This design was run with a modified .lib file in place of the original IHP SG13G2 PDK's. Gate delays, capacitances and power were changed (see the excerpt below), so these are not the results of the original IHP SG13G2. The PDK's .lef, .gds and wire RC files are unchanged.

## config.mk

```make
export PLATFORM = ihp-sg13g2
export DESIGN_NAME = fetch_unit
export DESIGN_NICKNAME = d
export VERILOG_FILES = /design/src/rtl/fetch_unit.sv
export SDC_FILE = /design/constraint.sdc
export NUM_CORES = 1
export LEC_CHECK = 0
export BUFFER_PORTS_ARGS = -buffer_cell sg13g2_buf_4
export CAP_MARGIN = 20
export CORE_UTILIZATION = 46
export DETAILED_ROUTE_END_ITERATION = 8
export HOLD_SLACK_MARGIN = 0.12
export LIB_FILES = /design/modified/sg13g2_stdcell_typ_1p20V_25C.lib
export PLACE_DENSITY_LB_ADDON = 0.25
export SLEW_MARGIN = 10
export SYNTH_ARGS = -nofsm -noshare
export SYNTH_HDL_FRONTEND = slang
export SYNTH_SLANG_ARGS = --single-unit
```

## constraint.sdc

```tcl
create_clock -name clk -period 4.1 [get_ports clk]
set_input_delay 0.41 -clock clk [delete_from_list [all_inputs] [get_ports clk]]
set_output_delay 0.41 -clock clk [all_outputs]
set_load 0.02 [all_outputs]
```

## src/rtl/fetch_unit.sv

```systemverilog
// Instruction fetch unit: a three-state IDLE/FETCH/ISSUE sequencer that reads
// one word from instruction memory, holds it for issue, then computes the next PC.
module fetch_unit #(
  parameter logic [31:0] RESET_PC = 32'h0000_0000
) (
  input  logic        clk,
  input  logic        rst,
  input  logic [1:0]  sel_bit_PC,
  input  logic [31:0] jump_offset,
  input  logic [31:0] branch_offset,
  input  logic        stall,
  output logic        imem_req,
  output logic [31:0] imem_addr,
  input  logic        imem_ack,
  input  logic [31:0] imem_rdata,
  output logic [31:0] instr,
  output logic [6:0]  OPcode,
  output logic [2:0]  func3,
  output logic        instr_valid,
  output logic [31:0] pc_out,
  output logic [31:0] instr_count
);

  localparam logic [1:0] IDLE  = 2'd0;
  localparam logic [1:0] FETCH = 2'd1;
  localparam logic [1:0] ISSUE = 2'd2;

  localparam logic [31:0] PC_ALIGN_MASK    = 32'hFFFF_FFFC;
  localparam logic [31:0] RESET_PC_ALIGNED = RESET_PC & PC_ALIGN_MASK;

  logic [1:0]  state;
  logic [31:0] pc;
  logic [31:0] pc_offset;
  logic [31:0] pc_target;
  logic [31:0] next_pc;

  // Next-PC is relative to the issued instruction; selector 11 falls back to sequential.
  always_comb begin
    pc_offset = 32'd4;
    case (sel_bit_PC)
      2'b01:   pc_offset = jump_offset;
      2'b10:   pc_offset = branch_offset;
      default: pc_offset = 32'd4;
    endcase
    pc_target = pc_out + pc_offset;
    next_pc   = pc_target & PC_ALIGN_MASK;
  end

  always_ff @(posedge clk or posedge rst) begin
    if (rst) begin
      state       <= IDLE;
      pc          <= RESET_PC_ALIGNED;
      instr       <= 32'd0;
      pc_out      <= 32'd0;
      instr_count <= 32'd0;
    end else begin
      case (state)
        IDLE: begin
          state <= FETCH;
        end
        FETCH: begin
          if (imem_ack) begin
            instr  <= imem_rdata;
            pc_out <= pc;
            state  <= ISSUE;
          end
        end
        ISSUE: begin
          if (!stall) begin
            pc          <= next_pc;
            instr_count <= instr_count + 32'd1;
            state       <= FETCH;
          end
        end
        default: begin
          state <= IDLE;
        end
      endcase
    end
  end

  // Handshake outputs decode straight from state so reset drops them without a clock.
  assign imem_req    = (state == FETCH);
  assign instr_valid = (state == ISSUE);
  assign imem_addr   = pc;
  assign OPcode      = instr[6:0];
  assign func3       = instr[14:12];

endmodule

```

## ihp-sg13g2_excerpts/config.mk

```make
# Some lines of ihp-sg13g2/config.mk
# The design's config.mk overrides what is set with ?=.
export DONT_USE_CELLS += \
sg13g2_lgcp_1 \
sg13g2_sighold \
sg13g2_slgcp_1 \
sg13g2_dfrbp_2
export CORE_MARGIN ?= 17.5
export PLACE_DENSITY ?= 0.65
export MIN_ROUTING_LAYER    ?= Metal2
export MAX_ROUTING_LAYER    ?= Metal5
```

## ihp-sg13g2_excerpts/tech.lef

```lef
# Some lines of ihp-sg13g2/lef/sg13g2_tech.lef
LAYER Metal1
  TYPE ROUTING ;
  DIRECTION HORIZONTAL ;
  PITCH 0.42 ;
  WIDTH 0.16 ;
END Metal1
LAYER Metal2
  TYPE ROUTING ;
  DIRECTION VERTICAL ;
  PITCH 0.48 ;
  WIDTH 0.20 ;
END Metal2
LAYER Metal3
  TYPE ROUTING ;
  DIRECTION HORIZONTAL ;
  PITCH 0.42 ;
  WIDTH 0.20 ;
END Metal3
LAYER Metal4
  TYPE ROUTING ;
  DIRECTION VERTICAL ;
  PITCH 0.48 ;
  WIDTH 0.20 ;
END Metal4
LAYER Metal5
  TYPE ROUTING ;
  DIRECTION HORIZONTAL ;
  PITCH 0.42 ;
  WIDTH 0.20 ;
END Metal5
# Some lines of ihp-sg13g2/lef/sg13g2_stdcell.lef
SITE CoreSite
  CLASS CORE ;
  SIZE 0.48 BY 3.78 ;
END CoreSite
```

## ihp-sg13g2_excerpts/setRC.tcl

```tcl
# Some lines of ihp-sg13g2/setRC.tcl
# Resistance in kohm and capacitance in pF, per um of wire. Final timing uses extracted values instead.
set_layer_rc -layer Metal2 -resistance 2.53519E-03 -capacitance 1.69121E-04
set_layer_rc -layer Metal3 -resistance 1.54329E-03 -capacitance 1.82832E-04
set_layer_rc -layer Metal4 -resistance 6.31424E-04 -capacitance 1.66454E-04
set_layer_rc -layer Metal5 -resistance 6.84051E-04 -capacitance 8.57431E-05
set_wire_rc -signal -resistance 2.07259E-03 -capacitance 1.73072E-04
set_wire_rc -clock -resistance 2.48603E-03 -capacitance 1.44812E-04
```

## ihp-sg13g2_excerpts/modified/cells.lib

```liberty
/* modified .lib: these are not the original PDK's values */
/* An excerpt, not the whole library; the values are the modified ones that the flow read. Cells:
   for some kinds of gate, the type with the most instances after synthesis of the first run. It
   also covers part of the worst setup path after synthesis of the first run. Some of that path's
   arcs have their delay table, with only the index points near the path's slews and loads. Of an
   arc's conditions, only those that set its delay on the path are kept. Further tables are
   examples, with their first few index points only. Everything else is left out. */
/* /design/modified/sg13g2_stdcell_typ_1p20V_25C.lib (modified) */
library (sg13g2_stdcell_typ_1p20V_25C) {
  delay_model : table_lookup;
  capacitive_load_unit (1,pf);
  leakage_power_unit : "1pW";
  time_unit : "1ns";
  voltage_unit : "1V";
  input_threshold_pct_fall : 50;
  input_threshold_pct_rise : 50;
  nom_voltage : 1.2;
  output_threshold_pct_fall : 50;
  output_threshold_pct_rise : 50;
  slew_lower_threshold_pct_fall : 20;
  slew_lower_threshold_pct_rise : 20;
  slew_upper_threshold_pct_fall : 80;
  slew_upper_threshold_pct_rise : 80;
  power_lut_template (POWER_7x7ds1) {
    variable_1 : input_transition_time;
    variable_2 : total_output_net_capacitance;
  }
  lu_table_template (TIMING_DELAY_7x7ds1) {
    variable_1 : input_net_transition;
    variable_2 : total_output_net_capacitance;
  }
  power_lut_template (passive_POWER_7x1ds1) {
    variable_1 : input_transition_time;
  }
  cell (sg13g2_a21oi_1) {
    area : 9.072;
    cell_leakage_power : 69.831;
    pin (Y) {
      direction : "output";
      function : "!((A1*A2)+B1)";
      timing () {
        related_pin : "A1";
        timing_sense : negative_unate;
        timing_type : combinational;
        cell_rise (TIMING_DELAY_7x7ds1) {
          index_1 ("0.0186, 0.0966, 0.174");
          index_2 ("0.001, 0.0234");
          values ( \
            "0.0431574, 0.164407", \
            "0.066836, 0.194269", \
            "0.0797977, 0.219376" \
          );
        }
      }
    }
    pin (A1) {
      direction : "input";
      capacitance : 0.00313448;
    }
    pin (A2) {
      direction : "input";
      capacitance : 0.00317147;
    }
    pin (B1) {
      direction : "input";
      capacitance : 0.00299342;
    }
  }
  cell (sg13g2_and2_1) {
    area : 9.072;
    cell_leakage_power : 110.088;
    pin (X) {
      direction : "output";
      function : "(A*B)";
    }
    pin (A) {
      direction : "input";
      capacitance : 0.00300022;
    }
    pin (B) {
      direction : "input";
      capacitance : 0.00299262;
    }
  }
  cell (sg13g2_and3_2) {
    area : 12.7008;
    pin (X) {
      direction : "output";
      function : "(A*B*C)";
      timing () {
        related_pin : "C";
        timing_sense : positive_unate;
        timing_type : combinational;
        cell_rise (TIMING_DELAY_7x7ds1) {
          index_1 ("0.0186, 0.0966");
          index_2 ("0.001, 0.0468");
          values ( \
            "0.133762, 0.228895", \
            "0.165885, 0.261315" \
          );
        }
      }
    }
    pin (A) {
      direction : "input";
      capacitance : 0.00301426;
    }
    pin (B) {
      direction : "input";
      capacitance : 0.00297827;
    }
    pin (C) {
      direction : "input";
      capacitance : 0.00298285;
    }
  }
  cell (sg13g2_buf_1) {
    area : 7.2576;
    cell_leakage_power : 57.3648;
    pin (X) {
      direction : "output";
      function : "A";
    }
    pin (A) {
      direction : "input";
      capacitance : 0.00287451;
    }
  }
  cell (sg13g2_buf_2) {
    area : 9.072;
    pin (X) {
      direction : "output";
      function : "A";
      timing () {
        related_pin : "A";
        timing_sense : positive_unate;
        timing_type : combinational;
        cell_rise (TIMING_DELAY_7x7ds1) {
          index_1 ("0.0186, 0.0966, 0.174");
          index_2 ("0.001, 0.0468");
          values ( \
            "0.0633572, 0.142608", \
            "0.105664, 0.186137", \
            "0.133038, 0.215185" \
          );
        }
      }
    }
    pin (A) {
      direction : "input";
      capacitance : 0.00332646;
    }
  }
  cell (sg13g2_dfrbpq_1) {
    area : 48.9888;
    cell_leakage_power : 275.679;
    pin (Q) {
      direction : "output";
      function : "IQ";
      timing () {
        related_pin : "CLK";
        timing_sense : non_unate;
        timing_type : rising_edge;
        cell_rise (TIMING_DELAY_7x7ds1) {
          index_1 ("0.0186, 0.0966");
          index_2 ("0.0234, 0.039");
          values ( \
            "0.338981, 0.405254", \
            "0.397344, 0.463795" \
          );
        }
      }
    }
    pin (CLK) {
      direction : "input";
      capacitance : 0.00296356;
      internal_power () {
        rise_power (passive_POWER_7x1ds1) {
          index_1 ("0.0186, 0.0966, 0.174");
          values ( \
            "0.00894791, 0.00863501, 0.00865639" \
          );
        }
      }
    }
    pin (D) {
      direction : "input";
      capacitance : 0.00151899;
    }
    pin (RESET_B) {
      direction : "input";
      capacitance : 0.00544273;
    }
    ff (IQ,IQN) {
      clear : "RESET_B'";
      clocked_on : "CLK";
      next_state : "D";
    }
  }
  cell (sg13g2_inv_1) {
    area : 5.4432;
    cell_leakage_power : 28.9815;
    pin (Y) {
      direction : "output";
      function : "!(A)";
      timing () {
        related_pin : "A";
        timing_sense : negative_unate;
        timing_type : combinational;
        cell_rise (TIMING_DELAY_7x7ds1) {
          index_1 ("0.0186, 0.0966");
          index_2 ("0.001, 0.0234");
          values ( \
            "0.020976, 0.0865948", \
            "0.0406301, 0.129927" \
          );
        }
      }
    }
    pin (A) {
      direction : "input";
      capacitance : 0.00398576;
    }
  }
  cell (sg13g2_mux2_1) {
    area : 18.144;
    cell_leakage_power : 179.827;
    pin (X) {
      direction : "output";
      function : "(!S*A0)+(S*A1)";
      timing () {
        related_pin : "A0";
        timing_sense : positive_unate;
        timing_type : combinational;
        cell_rise (TIMING_DELAY_7x7ds1) {
          index_1 ("0.0186, 0.0966, 0.174");
          index_2 ("0.001, 0.0234, 0.039");
          values ( \
            "0.0715415, 0.135491, 0.175688", \
            "0.103701, 0.167952, 0.208236", \
            "0.125585, 0.190644, 0.231058" \
          );
        }
      }
      internal_power () {
        related_pin : "S";
        rise_power (POWER_7x7ds1) {
          index_1 ("0.0186, 0.0966");
          index_2 ("0.001, 0.0234, 0.039");
          values ( \
            "0.0112552, 0.0117271, 0.0117612", \
            "0.0111419, 0.0115899, 0.0116624" \
          );
        }
      }
    }
    pin (A0) {
      direction : "input";
      capacitance : 0.00386496;
    }
    pin (A1) {
      direction : "input";
      capacitance : 0.00400961;
    }
    pin (S) {
      direction : "input";
      capacitance : 0.00701993;
    }
  }
  cell (sg13g2_nand2_1) {
    area : 7.2576;
    cell_leakage_power : 43.8726;
    pin (Y) {
      direction : "output";
      function : "!(A*B)";
      timing () {
        related_pin : "A";
        timing_sense : negative_unate;
        timing_type : combinational;
        cell_fall (TIMING_DELAY_7x7ds1) {
          index_1 ("0.174, 0.3294, 0.6408");
          index_2 ("0.001, 0.0234");
          values ( \
            "0.0565645, 0.17303", \
            "0.0716672, 0.221153", \
            "0.0930847, 0.292164" \
          );
        }
      }
    }
    pin (A) {
      direction : "input";
      capacitance : 0.0040403;
    }
    pin (B) {
      direction : "input";
      capacitance : 0.00416937;
    }
  }
  cell (sg13g2_nor2_1) {
    area : 7.2576;
    cell_leakage_power : 60.5342;
    pin (Y) {
      direction : "output";
      function : "!(A+B)";
    }
    pin (A) {
      direction : "input";
      capacitance : 0.00440899;
    }
    pin (B) {
      direction : "input";
      capacitance : 0.00423264;
    }
  }
  cell (sg13g2_nor2_2) {
    area : 10.8864;
    pin (Y) {
      direction : "output";
      function : "!(A+B)";
      timing () {
        related_pin : "B";
        timing_sense : negative_unate;
        timing_type : combinational;
        cell_rise (TIMING_DELAY_7x7ds1) {
          index_1 ("0.174, 0.3294, 0.6408");
          index_2 ("0.001, 0.0234, 0.039");
          values ( \
            "0.0764396, 0.198784, 0.261283", \
            "0.0944547, 0.252146, 0.328025", \
            "0.118107, 0.32782, 0.426717" \
          );
        }
      }
    }
    pin (A) {
      direction : "input";
      capacitance : 0.00841481;
    }
    pin (B) {
      direction : "input";
      capacitance : 0.00812626;
    }
  }
  cell (sg13g2_o21ai_1) {
    area : 9.072;
    cell_leakage_power : 84.8488;
    pin (Y) {
      direction : "output";
      function : "!((A1+A2)*B1)";
      timing () {
        related_pin : "A1";
        timing_sense : negative_unate;
        timing_type : combinational;
        cell_rise (TIMING_DELAY_7x7ds1) {
          index_1 ("0.0186, 0.0966, 0.174");
          index_2 ("0.001, 0.0234");
          values ( \
            "0.0828835, 0.277297", \
            "0.118232, 0.31748", \
            "0.141216, 0.351869" \
          );
        }
      }
    }
    pin (A1) {
      direction : "input";
      capacitance : 0.00354013;
    }
    pin (A2) {
      direction : "input";
      capacitance : 0.00350763;
    }
    pin (B1) {
      direction : "input";
      capacitance : 0.00337011;
    }
  }
  cell (sg13g2_or2_1) {
    area : 9.072;
    cell_leakage_power : 72.3838;
    pin (X) {
      direction : "output";
      function : "(A+B)";
      timing () {
        related_pin : "A";
        timing_sense : positive_unate;
        timing_type : combinational;
        cell_rise (TIMING_DELAY_7x7ds1) {
          index_1 ("0.0186, 0.0966, 0.174");
          index_2 ("0.001, 0.0234");
          values ( \
            "0.0603124, 0.130905", \
            "0.100078, 0.17123", \
            "0.125722, 0.197804" \
          );
        }
      }
    }
    pin (A) {
      direction : "input";
      capacitance : 0.00266625;
    }
    pin (B) {
      direction : "input";
      capacitance : 0.00248089;
    }
  }
  cell (sg13g2_tielo) {
    area : 7.2576;
    cell_leakage_power : 29.5025;
    pin (L_LO) {
      direction : "output";
      function : "0";
    }
  }
  cell (sg13g2_xnor2_1) {
    area : 14.5152;
    cell_leakage_power : 109.07;
    pin (Y) {
      direction : "output";
      function : "!(A^B)";
      timing () {
        related_pin : "B";
        timing_sense : positive_unate;
        timing_type : combinational;
        when : "A";
        cell_fall (TIMING_DELAY_7x7ds1) {
          index_1 ("0.0186, 0.0966, 0.174");
          index_2 ("0.001, 0.0234");
          values ( \
            "0.0618683, 0.140343", \
            "0.0894039, 0.169954", \
            "0.107283, 0.188828" \
          );
        }
      }
      internal_power () {
        related_pin : "B";
        rise_power (POWER_7x7ds1) {
          index_1 ("0.0186, 0.0966, 0.174");
          index_2 ("0.001, 0.0234, 0.039");
          values ( \
            "0.0113752, 0.0113279, 0.0110698", \
            "0.010893, 0.0111184, 0.0110636", \
            "0.010901, 0.0111384, 0.0110597" \
          );
        }
      }
    }
    pin (A) {
      direction : "input";
      capacitance : 0.00652128;
    }
    pin (B) {
      direction : "input";
      capacitance : 0.00590244;
    }
  }
}
```

# results with the modified .lib
== Use of the excerpt's cells after synthesis of the first run ==
{| class="wikitable"
|+ Cells by type
! cell type !! count !! area of all instances (um2)
|-
| dfrbpq_1 || 126 || 6,172.6
|-
| nand2_1 || 75 || 544.3
|-
| mux2_1 || 65 || 1,179.4
|-
| xnor2_1 || 57 || 827.4
|-
| o21ai_1 || 53 || 480.8
|-
| buf_1 || 38 || 275.8
|-
| inv_1 || 32 || 174.2
|-
| nor2_1 || 25 || 181.4
|-
| a21oi_1 || 24 || 217.7
|-
| and2_1 || 24 || 217.7
|-
| or2_1 || 7 || 63.5
|-
| buf_2 || 6 || 54.4
|-
| nor2_2 || 2 || 21.8
|-
| and3_2 || 1 || 12.7
|-
| tielo || 1 || 7.3
|-
| types not in the excerpt (21) || 179 || 2,098.4
|-
| total || 715 || 12,529.4
|}

== Slew, load and delay along the worst setup path after synthesis of the first run ==
OpenSTA, ideal clock, no wires.

* Kind: register to register
* Launch clock arrival: 0.0000 ns

{| class="wikitable"
|+ Arc by arc
! cell type !! timing arc !! transitions !! slew at the input (ns) !! output load (pF) !! arc delay (ns) !! output arrival (ns)
|-
| dfrbpq_1 || CLK->Q || rise->rise || 0.0000 || 0.0388 || 0.3906 || 0.3906
|-
| nand2_1 || A->Y || rise->fall || 0.2524 || 0.0126 || 0.1330 || 0.5236
|-
| nor4_2 || C->Y || fall->rise || 0.1041 || 0.0191 || 0.2788 || 0.8024
|-
| nand4_1 || D->Y || rise->fall || 0.2749 || 0.0138 || 0.2198 || 1.0222
|-
| nor2_2 || B->Y || fall->rise || 0.1834 || 0.0177 || 0.1706 || 1.1927
|-
| and4_2 || D->X || rise->rise || 0.1435 || 0.0134 || 0.2534 || 1.4462
|-
| and3_2 || C->X || rise->rise || 0.0724 || 0.0164 || 0.1880 || 1.6342
|-
| and4_1 || C->X || rise->rise || 0.0694 || 0.0034 || 0.1744 || 1.8086
|-
| buf_2 || A->X || rise->rise || 0.0487 || 0.0177 || 0.1088 || 1.9174
|-
| and4_1 || D->X || rise->rise || 0.0548 || 0.0049 || 0.1788 || 2.0962
|-
| buf_4 || A->X || rise->rise || 0.0549 || 0.0232 || 0.1227 || 2.2188
|-
| nand4_1 || C->Y || rise->fall || 0.0469 || 0.0138 || 0.1643 || 2.3831
|-
| nor2_2 || B->Y || fall->rise || 0.1796 || 0.0091 || 0.1220 || 2.5051
|-
| and2_2 || B->X || rise->rise || 0.1010 || 0.0147 || 0.1551 || 2.6602
|-
| nand3_1 || C->Y || rise->fall || 0.0579 || 0.0059 || 0.0862 || 2.7464
|-
| xnor2_1 || B->Y || fall->fall || 0.0911 || 0.0015 || 0.0894 || 2.8357
|}

* Arrival: 2.8357 ns
* Required time: 3.9091 ns
* Setup slack: 1.0734 ns

# results with the modified .lib
==> impl_metrics.yaml, run 1 <==
clocking:
  cts-buffers-inserted: 49
  cts-root-buf: "buf_8"
  clk_path_buf_depth: 3
  clock_latency_ns: 0.47
  clkTransAtPathRegs_ns: 0.03
  postCtsSetupBuffers: 0
  cts.sinks: 126
  cts_tree: "done"
  ctsHtreeMaxLevel: 5
yosys:
  yosysWarnings: 1
  yosys_register_bits: 126
  syn_area_mm2: 0.01253
  syn_area_per_cell_um2: 17.52
  synthFlopType: "dfrbpq_1"
  synth-compound-area-share_pct: 9.840
  yosysSeqAreaShare_pct: 49.26
  synthMuxAreaShare_pct: 9.413
  ys_types: 36
  synthCells: 715
  synth_comb_area_leader: "simple AND/OR/NAND/NOR gates"
  synth-simple-area-share_pct: 18.01
  synth-xor-area-share_pct: 8.920
pwr:
  swShare_pct: 29.30
  p_sw_mw: 1.762
  p_clk_share_pct: 30.3
  cellLeakagePower_nw: 387.1
  power_density_mw_per_mm2: 340.7
  pwr-share-comb_pct: 33.7
  pwr-share-seq_pct: 36.1
  vdd_ir_drop_max_uv: 5682
  p_int_mw: 4.250
drt:
  avgRoutedWirePerCell_um: 28.87
  initialDrtViolationCount: 228
  wl_metal4_um: 338
  route.vias.total: 5770
  ant_nets: 0
  wl_metal3_um: 13560
  routed_via_density: 5.679
  drc: 0
  drt-total-wl_um: 29330
  routedLengthmetal2_um: 15430
  first_pass_iters: 4
worst_setup_path:
  r2r_end: "instr_count[31]$_DFFE_PP0P_"
  cp_max_fo: 5
  critPathCaptureType: "flip-flop"
  worstRegToRegCells: 13
  worstSetupStartpointType: "input port"
  r2r_setup_slack_ns: 0.93
  required_ns: 4.39
  arrival_ns: 3.51
  cpPeakStageDelay_ns: 0.43
  crit_type: "in -> reg"
  crit_chain: "dlygate4sd3_1 > buf_4 > nand2b_1 > nor4_2 > nand4_1 > nor2_2 > and4_2 > and3_2 > and4_1 > and4_1 > nand4_1 > nor2_2 > and2_2 > nand3_1 > xnor2_1"
  worst_path_max_delay_cell: "dlygate4sd3_1"
  regToRegStartpoint: "instr_count[0]$_DFFE_PP0P_"
global_route:
  grt.overflow.total: 0
  grt_use_total_pct: 9.560
  grt_pass1_vias: 5990
  grt_first_pass_wirelength_um: 43210
  antenna_found_initial: 0
  grt_max_degree: 17
worst_hold_path:
  hold_class: "in -> reg"
  holdPathEnd: "instr[13]$_DFFE_PP0P_"
  hold_start: "imem_rdata[13]"
  holdPathStages: 2
placement:
  dpl.cell_count: 951
  globalplace.congestion: 0.5439
  port_buffers: 233
  dp_hpwl_um: 22870
timing:
  min_period_over_period_pct: 78.52
  drv_fanout: 1
  fin_skew_ns: 0.01230
  period_minus_slack_ns: 3.219
  tns_ns: 0
  finalMaxSlewViolations: 0
  rsz0062_at_grt: "no"
  max-slew-margin-rel_pct: 74.57
  max_freq_ghz: 0.3106
  setup_violations: 0
  tightestPinTransition_ns: 0.6376
  hold_viol_final: 0
final_layout:
  final_cells: 1016
  fill_cells: 1280
  diodes: 0
  layout.nets: 1118
  final-seq-area_mm2: 0.006173
  multi_input_area_mm2: 0.005788
  syn_to_final_growth_pct: 40.82
  layout-drive-gt1-share_pct: 28.84
status:
  violations: "max-fanout violations"
  status: "finished, violations left"
floorplanning:
  die-area_mm2: 0.04002
  die_h_um: 200.0
  io_pins: 242
  n_tap_cell: 0
  row_count: 43
  start_util_pct: 46.82
  design.core.area_mm2: 0.02676
  dieWidth_um: 200.0
flow_run:
  maxCapViolCount: 0
## state kept, by name, indices dropped and copies added, names as in the netlist
| name | count |
|---|---|
| imem_addr | 30 |
| instr | 32 |
| instr_count | 32 |
| pc_out | 30 |
| state | 2 |
## metrics by stage
step	util (%)	area, um^2	hold slack (ns)	power (mW)	worst slack (ns)
floorplan	-	12550	0.3756	3.291	0.8111
global placement	59.39	15890	0.3946	4.172	0.6211
detailed placement	59.39	15890	0.3956	4.205	0.5410
CTS	65.08	17420	0.1219	6.048	0.9045
global route	65.94	17650	0.1198	6.287	0.7073
finish	65.94	17650	0.1550	6.012	0.8807
## worst max-delay path: cells and delay by family
kind,cells,cell delay (ns)
and+or+nand+nor,12,2.46
buffers and inverters,2,0.54
xor gates and xnor gates,1,0.09
## Yosys cell counts, types with 2 or more instances
library cell	instances	area, um^2
mux2_1	65	1179
and3_1	6	76.20
nand3_1	16	145.2
o21ai_1	53	480.8
nand2_1	75	544.3
nand2b_1	19	172.4
nor2_2	2	21.77
xor2_1	20	290.3
nand4_1	7	76.20
nor4_1	3	32.66
nand3b_1	21	266.7
dfrbpq_1	126	6173
nor2b_1	11	99.79
or2_1	7	63.50
nor2_1	25	181.4
inv_1	32	174.2
nor2b_2	2	25.40
or4_1	5	72.58
a21o_1	11	139.7
and4_1	5	72.58
and2_1	24	217.7
a21oi_1	24	217.7
buf_4	4	58.06
buf_2	6	54.43
nor3_1	11	99.79
a221oi_1	10	145.2
buf_1	38	275.8
xnor2_1	57	827.4
a22oi_1	23	249.5
## power groups by stage
stage                     logic [mW]  clock network (mW)  registers, mW
after global routing            2.17                1.90           2.22
final                           2.02                1.82           2.17
after CTS                       2.04                1.84           2.17
after floorplan                0.973                   0           2.32
after detailed placement        2.03                   0           2.18
after global placement          2.01                   0           2.17
## layout by cell type (no fill, tap or decap), types with 16 or more instances in the layout
master    count
xor2_1       20
inv_1        32
nand2b_1     19
buf_1        48
a21oi_1      24
and2_1       24
dfrbpq_1    126
buf_8        33
buf_4       233
nand3b_1     21
mux2_1       65
nand2_1      75
o21ai_1      53
nand3_1      16
buf_16       16
xnor2_1      57
nor2_1       25
a22oi_1      23
## worst max path at each step
stage                          startpoint                     endpoint  slack, ns  cells past startpoint
global placement            sel_bit_PC[1]    imem_addr[31]$_DFFE_PP0P_       0.62                     14
CTS                 pc_out[2]$_DFFE_PP0P_    imem_addr[31]$_DFFE_PP0P_       0.90                     12
global route        pc_out[2]$_DFFE_PP0P_    imem_addr[25]$_DFFE_PP0P_       0.71                     13
detailed placement          sel_bit_PC[1]    imem_addr[31]$_DFFE_PP0P_       0.54                     14
floorplan                             rst    imem_addr[10]$_DFFE_PP0P_       0.81                      1
finish                              stall  instr_count[31]$_DFFE_PP0P_       0.88                     15
## final cells by class
type / instances / area share (%)
clock buffers: 51 / 8.627
inverters: 32 / 0.9871
multi-input cells: 508 / 32.80
flip-flops and latches: 126 / 34.98
tie cells: 4 / 0.1645
repair buffers: 295 / 22.44
## cells by family after synthesis
group / Yosys count
DFF: 126
xor gates and xnor gates: 77
and+or+nand+nor: 245
other: 1
muxes: 65
buffers and inverters: 80
AOI/OAI and AO/OA: 121
## timing repair
item / 4_1_cts / 5_1_grt
hold endpoints to repair: 0 / 14
endpoints found under the setup margin: 0 / 0
resized for setup: 0 / 0
hold buffers: 0 / 14
## metal layers
layer | vias up | track usage [%] | share of wire, %
Metal3 | 59 | 15.68 | 46
Metal1 | 3141 | - | -
Metal2 | 2570 | 23.02 | 53
Metal4 | 0 | 0.2657 | 1.2
Metal5 | - | 0 | 0
(Power assumes the default switching activity.)
==> inputs of run 2 (changes only) <==
- clock period: 4.1 -> 3.1 ns (I/O delays scaled with it)
# results with the modified .lib
==> run 2 against run 1 <==
  * The flow still finishes with violations (max-fanout violations)
  * Count of clock-buffer cells in the layout did not move
  * Worst setup slack lost 0.71 ns
  * Critical path depth down 2
  * Hold slack better by 0.11 ns
  * Clock skew is 0.0032 ns higher
  * First-iteration DRC count rose by 32%
  * Sequential cell count unchanged
  * Routed wire length increased by 5.9%
  * Critical path type is now reg -> reg
  * Critical endpoint unchanged
==> impl_metrics.yaml, run 2 (synthesis results as in run 1) <==
status:
  status: "finished, violations left"
  violations: "max-fanout violations"
global_route:
  grt_max_degree: 17
  grt_pass1_vias: 6489
  antenna_found_initial: 0
  grt_first_pass_wirelength_um: 46940
  grt.overflow.total: 0
  grt_use_total_pct: 10.33
worst_setup_path:
  critPathCaptureType: "flip-flop"
  arrival_ns: 3.21
  worstRegToRegCells: 13
  cp_max_fo: 5
  r2r_setup_slack_ns: 0.17
  crit_start: "state[1]$_DFFE_PP0P_"
  worstSetupStartpointType: "flip-flop"
  r2r_end: "instr_count[31]$_DFFE_PP0P_"
  crit_type: "reg -> reg"
  regToRegStartpoint: "state[1]$_DFFE_PP0P_"
  required_ns: 3.38
final_layout:
  reg_top3: "instr (32), instr_count (32)"
  layout-drive-gt1-share_pct: 28.38
  fill_cells: 1216
  diodes: 0
  layout.nets: 1159
  final-seq-area_mm2: 0.006174
  multi_input_area_mm2: 0.005788
  final_cell_mix: "buf_4 (233), dfrbpq_1 (125), nand2_1 (75)"
  syn_to_final_growth_pct: 44.82
  final_common_cell: "buf_4"
timing:
  rsz0062_at_grt: "yes"
  min_period_over_period_pct: 94.37
  fin_skew_ns: 0.01548
  tightestPinTransition_ns: 0.6775
  setup_violations: 0
  finalMaxSlewViolations: 0
  period_minus_slack_ns: 2.925
  setup_ws_ns: 0.1745
  timing.hold.ws_ns: 0.2624
  max_freq_ghz: 0.3418
  tns_ns: 0
  max-slew-margin-rel_pct: 72.98
  drv_fanout: 1
  hold_viol_final: 0
drt:
  wl_metal4_um: 423
  initialDrtViolationCount: 302
  drc: 0
  route.vias.total: 6156
  drt-total-wl_um: 31080
  avgRoutedWirePerCell_um: 29.40
  top_layer_used: "Metal5"
  first_pass_iters: 4
  routedLengthmetal2_um: 17260
  wl_metal3_um: 13380
  routed_via_density: 5.824
  ant_nets: 0
placement:
  port_buffers: 233
  pre_cts_ws_ns: -0.01033
  dp_hpwl_um: 22940
  globalplace.congestion: 0.5404
floorplanning:
  die_h_um: 200.0
  die-area_mm2: 0.04002
  start_util_pct: 46.82
  dieWidth_um: 200.0
  n_tap_cell: 0
  io_pins: 242
  design.core.area_mm2: 0.02676
  row_count: 43
pwr:
  p_int_mw: 5.657
  power_mw: 8.041
  swShare_pct: 29.65
  vdd_ir_drop_max_uv: 9836
  pwr-share-seq_pct: 35.9
  p_clk_share_pct: 30.0
  p_sw_mw: 2.384
  pwr-share-comb_pct: 34.2
  power_density_mw_per_mm2: 443.1
  cellLeakagePower_nw: 379.2
worst_hold_path:
  hold_start: "branch_offset[7]"
  hold_class: "in -> reg"
  holdPathEnd: "imem_addr[8]$_DFFE_PP0P_"
  holdPathStages: 5
clocking:
  clock_latency_ns: 0.47
  cts_tree: "done"
  ctsHtreeMaxLevel: 5
  clk_path_buf_depth: 3
  clkTransAtPathRegs_ns: 0.03
  cts-root-buf: "buf_8"
  cts-buffers-inserted: 49
  cts.sinks: 126
flow_run:
  maxCapViolCount: 0
-- run 2: cell types whose count changed in the layout (fill, tap and decap cells not counted) --
cell,before,now
dfrbpq_1,126,125
inv_1,32,31
buf_2,2,7
dlygate4sd3_1,14,35
dfrbpq_2,0,1
inv_2,0,1
buf_1,48,63
-- run 2: power groups by stage --
stage / clock (mW) / sequential, mW / combinational, mW
after floorplan: 0 / 3.06 / 1.29
after global placement: 0 / 2.87 / 2.66
after detailed placement: 0 / 2.88 / 2.68
after CTS: 2.42 / 2.88 / 2.74
after global routing: 2.51 / 2.95 / 2.93
final: 2.41 / 2.88 / 2.75
-- run 2: worst max path at each step --
stage                                             end  cells past startpoint  slack (ns)
final                     instr_count[31]$_DFFE_PP0P_                     13        0.17
after global routing      instr_count[31]$_DFFE_PP0P_                     13       -0.03
after CTS                 instr_count[31]$_DFFE_PP0P_                     13        0.18
after detailed placement    imem_addr[31]$_DFFE_PP0P_                     15       -0.01
after global placement      imem_addr[31]$_DFFE_PP0P_                     15        0.08
after floorplan           instr_count[31]$_DFFE_PP0P_                     15        0.07
-- run 2: worst max-delay path: stages (launching register included) --
cell and delay, ns:
dfrbpq_1 0.35, nand2b_2 0.13, nor4_2 0.26, nand4_1 0.20, nor2_2 0.12, and4_2 0.25
and3_2 0.20, and4_1 0.26, and4_1 0.24, nand4_1 0.21, nor2_2 0.15, and2_2 0.17
nand3_1 0.09, xnor2_1 0.10
-- run 2: through the flow --
step	instance area, um^2	instances	util, %
floorplan	12550	718	-
global placement	16030	969	59.92
detailed placement	16030	969	59.92
CTS	18110	1054	67.68
global route	18150	1057	67.81
finish	18150	1057	67.81
-- run 2: timing repair --
action | in CTS | in global routing
hold buffers | 34 | 1
hold endpoints to repair | 34 | 1
setup endpoints to repair | 0 | 6
setup buffers | 0 | 2
resized for setup | 0 | 1
-- run 2: layout make-up --
type | instances | area share (%)
tie cells | 4 | 0.1600
repair buffers | 336 | 24.56
clock buffers | 51 | 8.389
flip-flops and latches | 126 | 34.03
inverters | 32 | 0.9699
multi-input cells | 508 | 31.90
-- run 2: routing by layer --
layer / up-vias / GRT usage (%)
Metal1: 3224 / -
Metal2: 2856 / 26.64
Metal3: 74 / 15.78
Metal4: 2 / 0
Metal5: - / 0
==> inputs of run 3 (changes only) <==
- clock period: 3.1 -> 2.6 ns (I/O delays scaled with it)
# results with the modified .lib
==> run 3 against run 2 <==
  * The run ends with max-fanout violations, negative setup slack unresolved
  * Final cell count increased by 7.4%
  * Register-to-register slack lost 0.24 ns
  * Non-clock buffer count rose by 78
  * Total power is 21% higher
  * Clock power rose by 20%
  * Global-route usage up 0.28 points
  * Clock skew shrank 0.0046 ns
  * Critical path depth stayed put
  * Core utilization grew 2.7 points
  * Routed wire length up 3.7%
  * Sequential share of layout area shrank 1.3 points
==> impl_metrics.yaml, run 3 (synthesis results as in run 1) <==
drt:
  drt-total-wl_um: 32220
  ant_nets: 0
  avgRoutedWirePerCell_um: 28.39
  drc: 0
  first_pass_iters: 5
  routed_via_density: 5.678
  route.vias.total: 6445
  initialDrtViolationCount: 345
worst_setup_path:
  required_ns: 2.88
  critPathCaptureType: "flip-flop"
  r2r_end: "instr_count[31]$_DFFE_PP0P_"
  regToRegStartpoint: "state[0]$_DFFE_PP0P_"
  worstSetupStartpointType: "flip-flop"
  cp_max_fo: 3
  worstRegToRegCells: 13
  arrival_ns: 2.95
  r2r_setup_slack_ns: -0.07
  crit_type: "reg -> reg"
global_route:
  grt_max_degree: 17
  grt_use_total_pct: 10.61
  grt_pass1_vias: 6672
  grt_first_pass_wirelength_um: 47930
  grt.overflow.total: 0
  antenna_found_initial: 0
final_layout:
  layout.nets: 1237
  reg_top3: "instr (32), instr_count (32)"
  diodes: 0
  syn_to_final_growth_pct: 50.58
  final_common_cell: "buf_4"
  layout-drive-gt1-share_pct: 29.07
  final_cell_mix: "buf_4 (234), buf_1 (127), dfrbpq_1 (122)"
  fill_cells: 1180
  final_cells: 1135
  final_util_pct: 70.51
timing:
  max-slew-margin-rel_pct: 70.77
  rsz0062_at_grt: "yes"
  tns_ns: -0.1439
  setup_ws_ns: -0.06534
  tightestPinTransition_ns: 0.7330
  finalMaxSlewViolations: 0
  timing.hold.ws_ns: 0.1610
  fin_skew_ns: 0.01087
  drv_fanout: 1
  setup_violations: 3
  max_freq_ghz: 0.3752
  min_period_over_period_pct: 102.5
  period_minus_slack_ns: 2.665
  hold_viol_final: 0
clocking:
  cts_tree: "done"
  cts-buffers-inserted: 49
  clock_latency_ns: 0.47
  clkTransAtPathRegs_ns: 0.03
  ctsHtreeMaxLevel: 5
  cts.sinks: 126
  clk_path_buf_depth: 3
  cts-root-buf: "buf_8"
floorplanning:
  dieWidth_um: 200.0
  row_count: 43
  die_h_um: 200.0
  design.core.area_mm2: 0.02676
  io_pins: 242
  n_tap_cell: 0
  start_util_pct: 46.82
  die-area_mm2: 0.04002
worst_hold_path:
  hold_class: "in -> async"
placement:
  dpl.cell_count: 1037
  dp_hpwl_um: 23860
  globalplace.congestion: 0.5606
  port_buffers: 233
  pre_cts_ws_ns: -0.3879
flow_run:
  maxCapViolCount: 0
pwr:
  vdd_ir_drop_max_uv: 10090
  power_density_mw_per_mm2: 516.5
  cellLeakagePower_nw: 361.5
status:
  violations: "max-fanout violations, negative setup slack"
  status: "finished, violations left"
run 3: through the flow:
step           power (mW)  cell area [um^2]
6_report            9.744             18870
5_1_grt             10.17             18870
4_1_cts             9.714             18710
3_5_place_dp        6.754             16600
3_3_place_gp        6.695             16590
2_1_floorplan       5.184             12570
run 3: per-layer routing:
metal | up-vias | GRT usage (%) | routed length [um] | part of all wire [%]
Metal5 | - | 0 | 0 | 0
Metal4 | 0 | 0.05536 | 593 | 1.8
Metal3 | 128 | 15.99 | 13550 | 42
Metal2 | 2928 | 27.59 | 18070 | 56
Metal1 | 3389 | - | - | -
run 3: what timing repair did:
item | in CTS | in global routing
pin swaps | 4 | 23
gates resized for setup | 0 | 19
endpoints found under the setup margin | 5 | 13
hold buffers | 35 | 0
endpoints found under the hold margin | 34 | 0
setup buffers | 2 | 10
run 3: critical path, stage by stage, from the launching register on:
cell,delay (ns)
dfrbpq_2,0.28
nand2b_2,0.12
nor4_2,0.22
nand4_1,0.23
nor2_2,0.14
and4_2,0.23
and3_2,0.17
and4_1,0.23
and4_1,0.22
nand4_1,0.19
nor2_2,0.12
and2_2,0.15
nand3_1,0.09
xnor2_1,0.10
run 3: report_power, final:
group | internal (mW) | switching, mW
combinational | 1.90 | 1.56
sequential | 2.91 | 0.490
clock | 2.03 | 0.855
total | 6.84 | 2.90
run 3: layout make-up:
type / count / area [um^2] / share of cell area (%)
inverters: 32 / 177.8 / 0.9424
repair buffers: 414 / 5097 / 27.01
flip-flops and latches: 126 / 6180 / 32.75
clock buffers: 51 / 1522 / 8.068
multi-input cells: 508 / 5862 / 31.07
tie cells: 4 / 29.03 / 0.1539
run 3: worst max-delay path by stage:
stage	depth (start not counted)	slack, ns	to	from
CTS	13	-0.02	instr_count[31]$_DFFE_PP0P_	instr_count[3]$_DFFE_PP0P_
floorplan	15	-0.38	instr_count[31]$_DFFE_PP0P_	instr_count[2]$_DFFE_PP0P_
global placement	15	-0.22	imem_addr[31]$_DFFE_PP0P_	sel_bit_PC[0]
detailed placement	17	-0.39	imem_addr[26]$_DFFE_PP0P_	sel_bit_PC[1]
finish	13	-0.07	instr_count[31]$_DFFE_PP0P_	state[0]$_DFFE_PP0P_
global route	13	-0.22	instr_count[31]$_DFFE_PP0P_	state[0]$_DFFE_PP0P_
